### src/rtl/instruction_memory.sv
// Word-addressed instruction store with combinational fetch, byte-enabled load port
// and a built-in boot program restored by the asynchronous reset.
module instruction_memory #(
  parameter int DATA_WIDTH = 32,
  parameter int ADDR_WIDTH = 2
) (
  input  logic                    clk,
  input  logic                    rst_n,
  input  logic [ADDR_WIDTH-1:0]   address,
  output logic [DATA_WIDTH-1:0]   instruction,
  input  logic                    wr_en,
  input  logic [ADDR_WIDTH-1:0]   wr_addr,
  input  logic [DATA_WIDTH-1:0]   wr_data,
  input  logic [DATA_WIDTH/8-1:0] wr_be,
  input  logic                    wr_lock,
  output logic                    wr_ack,
  output logic [7:0]              wr_count
);

  localparam int DEPTH = 2 ** ADDR_WIDTH;
  localparam int NB    = DATA_WIDTH / 8;

  logic [DATA_WIDTH-1:0] mem [DEPTH];
  logic [DATA_WIDTH-1:0] lane_mask;
  logic [DATA_WIDTH-1:0] merged;
  logic                  accept;

  function automatic logic [DATA_WIDTH-1:0] boot(input int idx);
    logic [31:0] w;
    unique case (idx)
      0:       w = 32'h0010_0093;
      1:       w = 32'h0020_0113;
      2:       w = 32'h0020_81B3;
      3:       w = 32'h0000_006F;
      default: w = 32'h0000_0013;
    endcase
    return DATA_WIDTH'(w);
  endfunction

  for (genvar g = 0; g < NB; g++) begin : g_lane
    assign lane_mask[8*g +: 8] = {8{wr_be[g]}};
  end

  assign accept      = wr_en & ~wr_lock;
  assign instruction = mem[address];

  // Disabled lanes keep the current word; no bypass of wr_data to the fetch port.
  assign merged = (mem[wr_addr] & ~lane_mask)
                | (wr_data & lane_mask);

  always_ff @(posedge clk or negedge rst_n) begin
    if (!rst_n) begin
      for (int j = 0; j < DEPTH; j++) begin
        mem[j[ADDR_WIDTH-1:0]] <= boot(j);
      end
    end else if (accept) begin
      mem[wr_addr] <= merged;
    end
  end

  always_ff @(posedge clk or negedge rst_n) begin
    if (!rst_n) begin
      wr_ack   <= 1'b0;
      wr_count <= 8'd0;
    end else begin
      wr_ack <= accept;
      if (accept && wr_count != 8'hFF) begin
        wr_count <= wr_count + 8'd1;
      end
    end
  end

endmodule

### config.mk
export PLATFORM = ihp-sg13g2
export DESIGN_NAME = instruction_memory
export DESIGN_NICKNAME = d
export VERILOG_FILES = /design/src/rtl/instruction_memory.sv
export SDC_FILE = /design/constraint.sdc
export NUM_CORES = 1
export LEC_CHECK = 0
export BUFFER_PORTS_ARGS = -buffer_cell sg13g2_buf_2
export CAP_MARGIN = 0
export CELL_PAD_IN_SITES_DETAIL_PLACEMENT = 1
export CELL_PAD_IN_SITES_GLOBAL_PLACEMENT = 1
export CORE_AREA = 30 30 215 199
export CTS_CLUSTER_DIAMETER = 200
export DETAILED_ROUTE_END_ITERATION = 10
export DIE_AREA = 0 0 245 229
export PLACE_DENSITY_LB_ADDON = 0.1
export SLEW_MARGIN = 10
export SYNTH_ARGS = -nofsm -noshare
export SYNTH_HDL_FRONTEND = slang
export SYNTH_SLANG_ARGS = --single-unit
export TNS_END_PERCENT = 5
### constraint.sdc
create_clock -name clk -period 1.1 [get_ports clk]
set_input_delay 0.11 -clock clk [delete_from_list [all_inputs] [get_ports clk]]
set_output_delay 0.11 -clock clk [all_outputs]
set_load 0.005 [all_outputs]
==> metrics, run 1 <==
CP Capture Type=output pin; Place WS=0.0836 ns; largest net degree at the start of global routing=17; Reg-to-Reg End=wr_count[6]; DRT Wirelength=roughly 24 mm; Final Max Slew Viols=0; dpl hpwl=~17 mm; Hold Path Class=in -> reg; Post-Syn Nets=roughly 500; via/cell ratio=around 6.3; I/O Buffers=84; fraction of layout cells with a size suffix above 1=between 20% and 30%; total grt overflow=0; largest fanout on the critical path=2; setup violators final=0; tap cell count=0; share of the core filled with cells=49.0%; synthesized area per cell=around 26 µm²; peak supply drop=approximately 0.011 V; CTS tree=done; initial antenna violation count=0; max-fanout violation count=1; P_leak=approximately 1100 nW; Initial Utilization=between 30% and 40%; First DRT Iteration DRCs=roughly 120; failing checks=fanout limit; CP startpoint kind=register; Achievable Freq=between 1000 and 1500 MHz; Total Die Area=56,100 µm²; DR WL/cell=35.7 µm; final setup skew=between 0.003 and 0.004 ns; Ports=85; switching part of the total power=approximately 17%; htree depth=5; Worst slew margin=~90%; pwr/cell area=roughly 1100 nW/µm²; crit-path cells=inv_1, mux4_1, buf_2; Comb pwr share=between 10% and 20%; vias in the first global route=around 4,900; DRT Pass-1 Iters=4; routed via count=between 4,000 and 5,000; sequential power share=around 52%; die width=245 µm; setup tns final=0 ns; worst setup margin=0.118 ns; R2R Setup Slk=around 0.24 ns; Pwr Total=16.7 mW; CORE AREA=between 30,000 and 40,000 µm²; outcome=finished with violations; Reg2Reg Depth=3; Gate Count Post-Synth=about 460; Yosys top cell area share=between 50% and 60%; NetSw=between 2 and 3 mW; Worst Hold End=wr_ack; synthesized cell area=around 12,000 µm²; final hold vios=0; count leader, synth=dfrbpq_1; min-delay src=wr_en; Yosys cell types=25; RSZ-0062 raised after global routing=false; die height=229 µm; Clock Root Buffer=buf_8; clock tree buffer depth=3; DRC=0; # Max-Cap Violations=0; clock buffer count from CTS=49; GP Congestion=approximately 0.51; warnings from Yosys=1; Core Rows=44; Final #Nets=approximately 700; Yosys top cell by area=dfrbpq_1; flops & latches, synth=137; clock sink count=~140; Final Cell Area=between 15,000 and 20,000 µm²; sequential area share after synthesis=56.9%; Synth area leaders=dfrbpq_1 57%, mux2_1 20%, mux4_1 10%; internal power=13.8 mW; total global-route track usage=about 5.7%; reg-to-reg startpoint=wr_count[0]; crit path kind=reg -> out; Layout area overhead=27.4%; Worst EP arrival=between 0.8 and 0.9 ns; Hold Path Depth=3; prevailing post-synth register cell=dfrbpq_1; clock latency on the worst-skew pair=0.37 ns; Post-synth top cells=137 x dfrbpq_1, 132 x mux2_1, 32 x mux4_1; clock share of power=a little over a third; fin crit period=~0.98 ns; final period utilization=between 80% and 90%; Post-CTS Resized=0; global-route wire length before repair=35.9 mm; slowest library cell on the worst path=dfrbpq_1; CP required=0.99 ns; worst slew pin tran=0.234 ns; Post-DP Area=roughly 13,000 µm²; number of nets with antenna violations after routing=0; CTS clock-pin slew for the worst setup and hold paths=0.02 ns; Max stage delay on crit path=~0.19 ns; antenna cell count=0
==> cells by family after synthesis <==
kind of cell	Yosys count	synth area share, %
DFF	137	56.9
muxes	164	30.6
AOI/OAI and AO/OA	34	2.65
and+or+nand+nor	61	4.82
buffers and inverters	63	4.98
==> metal layers <==
metal	vias to the layer above	wire, µm	GRT usage [%]
Metal4	0	68	0
Metal1	2190	-	-
Metal5	-	0	0
Metal3	13	11100	9.80
Metal2	1959	12600	13.3
==> cell type report <==
class | count | area, µm²
Fill cell | 1844 | 15600
Sequential cell | 137 | 6710
Multi-Input combinational cell | 259 | 4490
Timing Repair Buffer | 179 | 2090
Clock buffer | 49 | 1500
Inverter | 32 | 176
Clock inverter | 9 | 49.0
==> cell usage in the layout, fill, tap and decap left out, types with 14 or more instances in the layout <==
cell type      netlist  layout
o21ai_1             28      28
buf_2                8      94
inv_1               31      40
buf_1                3      29
mux2_1             132     132
nor2_1              14      14
nand2b_1            17      17
dlygate4sd3_1        0      32
buf_16               0      16
dfrbpq_1           137     137
buf_8                3      50
mux4_1              32      32
==> state kept, by name, summed over array words and instances, names as in the netlist <==
name / flops
mem: 128
wr_ack: 1
wr_count: 8
==> worst max-delay path, delay by kind of cell (launching register included) <==
| kind | cells | cell delay, ns |
|---|---|---|
| flops | 1 | 0.19 |
| mux | 1 | 0.19 |
| buf+inv | 2 | 0.13 |
==> power groups by stage <==
stage	logic (mW)	clock network, mW	registers [mW]
floorplan	1.18	0	8.58
global placement	1.86	0	8.71
detailed placement	1.90	0	8.75
CTS	1.98	6.20	8.71
global route	2.12	6.45	8.80
finish	1.91	6.11	8.69
==> worst max path at each step <==
stage / from / endpoint / slack, ns / cells past startpoint
floorplan: wr_addr[1] / mem[116] / 0.27 / 6
global placement: wr_addr[0] / mem[56] / 0.12 / 5
detailed placement: wr_addr[0] / mem[62] / 0.08 / 5
CTS: mem[116] / instruction[20] / 0.07 / 3
global route: mem[1] / instruction[1] / 0.05 / 3
finish: mem[72] / instruction[8] / 0.12 / 3
==> through the flow <==
step / cells / hold WS (ns)
after floorplan: 459 / 0.207
after global placement: 575 / 0.301
after detailed placement: 575 / 0.306
after CTS: 665 / 0.0135
after global routing: 665 / 0.0313
final: 665 / 0.0288
==> timing repair <==
action / 4_1_cts / 5_1_grt
setup endpoints to repair: 0 / 0
hold endpoints to repair: 117 / 0
setup buffers: 0 / 0
hold buffers: 32 / 0
(Power assumes the default switching activity.)
==> run 2, diff against run 1 <==
--- a/config.mk
+++ b/config.mk
@@ -9,10 +9,10 @@
 export CAP_MARGIN = 0
 export CELL_PAD_IN_SITES_DETAIL_PLACEMENT = 1
 export CELL_PAD_IN_SITES_GLOBAL_PLACEMENT = 1
-export CORE_AREA = 30 30 215 199
+export CORE_AREA = 30 30 195 182
 export CTS_CLUSTER_DIAMETER = 200
 export DETAILED_ROUTE_END_ITERATION = 10
-export DIE_AREA = 0 0 245 229
+export DIE_AREA = 0 0 225 212
 export PLACE_DENSITY_LB_ADDON = 0.1
 export SLEW_MARGIN = 10
 export SYNTH_ARGS = -nofsm -noshare
==> metrics, run 2 (synthesis gave the netlist of run 1 again) <==
outcome=finished with violations; failing checks=fanout limit; GP Congestion=0.503; dpl hpwl=about 17 mm; Worst slew margin=between 90% and 100%; tap cell count=0; R2R Setup Slk=between 0.2 and 0.3 ns; clock share of power=36.7%; CTS clock-pin slew for the worst setup and hold paths=0.03 ns; DRT Wirelength=around 24 mm; slowest library cell on the worst path=dlygate4sd3_1; min-delay src=wr_be[3]; max-fanout violation count=1; clock sink count=~140; # Max-Cap Violations=0; internal power=about 14 mW; NetSw=roughly 3.0 mW; crit-path cells=dlygate4sd3_1, buf_2, nand3b_1, nor2_2, mux2_1; fin crit period=between 1 and 1.5 ns; Worst Hold End=mem[59]; setup tns final=0 ns; Top reg by flops=mem; First DRT Iteration DRCs=96; CORE AREA=24,900 µm²; Hold Path Depth=4; CP Launch Point=wr_en; Achievable Freq=between 900 and 1000 MHz; pwr/cell area=1120 nW/µm²; DRC=0; initial antenna violation count=0; final hold vios=0; Final #Nets=704; final setup skew=0.00416 ns; GRT Max-Usage Layer=Metal2; sequential power share=51.7%; largest fanout on the critical path=6; grt Metal2 use=roughly 17%; Hold Path Class=in -> reg; fraction of layout cells with a size suffix above 1=around a quarter; CP required=around 1.4 ns; critical path buffer and inverter count=2; Reg-to-Reg End=wr_count[6]; worst slew pin tran=around 0.24 ns; Max stage delay on crit path=approximately 0.34 ns; DRT Pass-1 Iters=4; Pwr Total=16.8 mW; CTS tree=done; P_leak=between 700 and 800 nW; switching part of the total power=17.8%; CTS Hold Bufs=33; final period utilization=just over 90%; Largest regs=mem x128, wr_count x8, wr_ack x1; peak supply drop=slightly below 0.009 V; Clock Root Buffer=buf_8; Final Max Slew Viols=0; Layout area overhead=27.3%; routed via count=4,285; via/cell ratio=6.42; global-route wire length before repair=roughly 36 mm; most frequent cells in the layout=137 x dfrbpq_1, 132 x mux2_1, 90 x buf_2, 46 x buf_8, 40 x inv_1; Worst EP arrival=~1.3 ns; die width=roughly 230 µm; Largest register FFs=roughly 130; Place WS=0.0589 ns; clock latency on the worst-skew pair=between 0.3 and 0.4 ns; clock tree buffer depth=3; Post-CTS Resized=0; CP startpoint kind=input port; antenna cell count=0; setup bufs post-CTS=0; crit path kind=in -> reg; setup violators final=0; DR WL/cell=approximately 36 µm; vias in the first global route=approximately 4,900; WHS=about 0.035 ns; GR Util Metal4=less than 1%; fill count=1,348; Metal3 usage=between 10% and 20%; Total Die Area=approximately 48,000 µm²; Reg2Reg Depth=3; number of nets with antenna violations after routing=0; htree depth=5; I/O Buffers=84; CP Capture Type=register; total grt overflow=0; die height=between 200 and 250 µm; Core Rows=40; clock buffer count from CTS=49; crit-path leading delay family=simple AND/OR/NAND/NOR gates; Ports=85; worst setup margin=around 0.096 ns; commonest non-fill, non-tap cell in the layout=dfrbpq_1; largest net degree at the start of global routing=17; Comb pwr share=approximately 12%; total global-route track usage=under 10%; RSZ-0062 raised after global routing=false; reg-to-reg startpoint=wr_count[0]; Initial Utilization=47.4%
run 2: worst max-delay path by stage:
stage	to	slack (ns)	cells after the start
CTS	instruction[2]	0.06	3
finish	mem[78]	0.1	5
global route	instruction[2]	0.01	3
global placement	mem[126]	0.10	4
detailed placement	mem[78]	0.06	4
floorplan	mem[116]	0.27	6
run 2: area by class of cell:
cell class                      count  area (µm²)  area share [%]
Clock inverter                      9        49.0           0.326
Clock buffer                       49        1500            10.0
Multi-Input combinational cell    259        4490            29.9
Inverter                           32         176            1.17
Sequential cell                   137        6710            44.7
Timing Repair Buffer              181        2080            13.9
run 2: power groups by stage:
stage	Sequential [mW]	Clock [mW]	Combinational [mW]
floorplan	8.58	0	1.18
global placement	8.70	0	1.85
detailed placement	8.75	0	1.91
CTS	8.71	6.23	2.00
global route	8.80	6.51	2.15
finish	8.70	6.17	1.95
run 2: metrics by stage:
step / instance area [µm²] / cells / util (%)
floorplan: 11800 / 459 / -
global placement: 12900 / 576 / 51.9
detailed placement: 12900 / 576 / 51.9
CTS: 15000 / 667 / 60.3
global route: 15000 / 667 / 60.3
finish: 15000 / 667 / 60.3
run 2: metal layers:
layer   vias to the layer above  wire [µm]
Metal5                        -          0
Metal4                        0        168
Metal3                       31      10400
Metal2                     2061      13100
Metal1                     2193          -
run 2: worst reg2reg max path: cells and delay by family, from the launching register on:
kind,cells,stage delay (ns)
flops,1,0.22
simple gates,2,0.33
mux,1,0.16
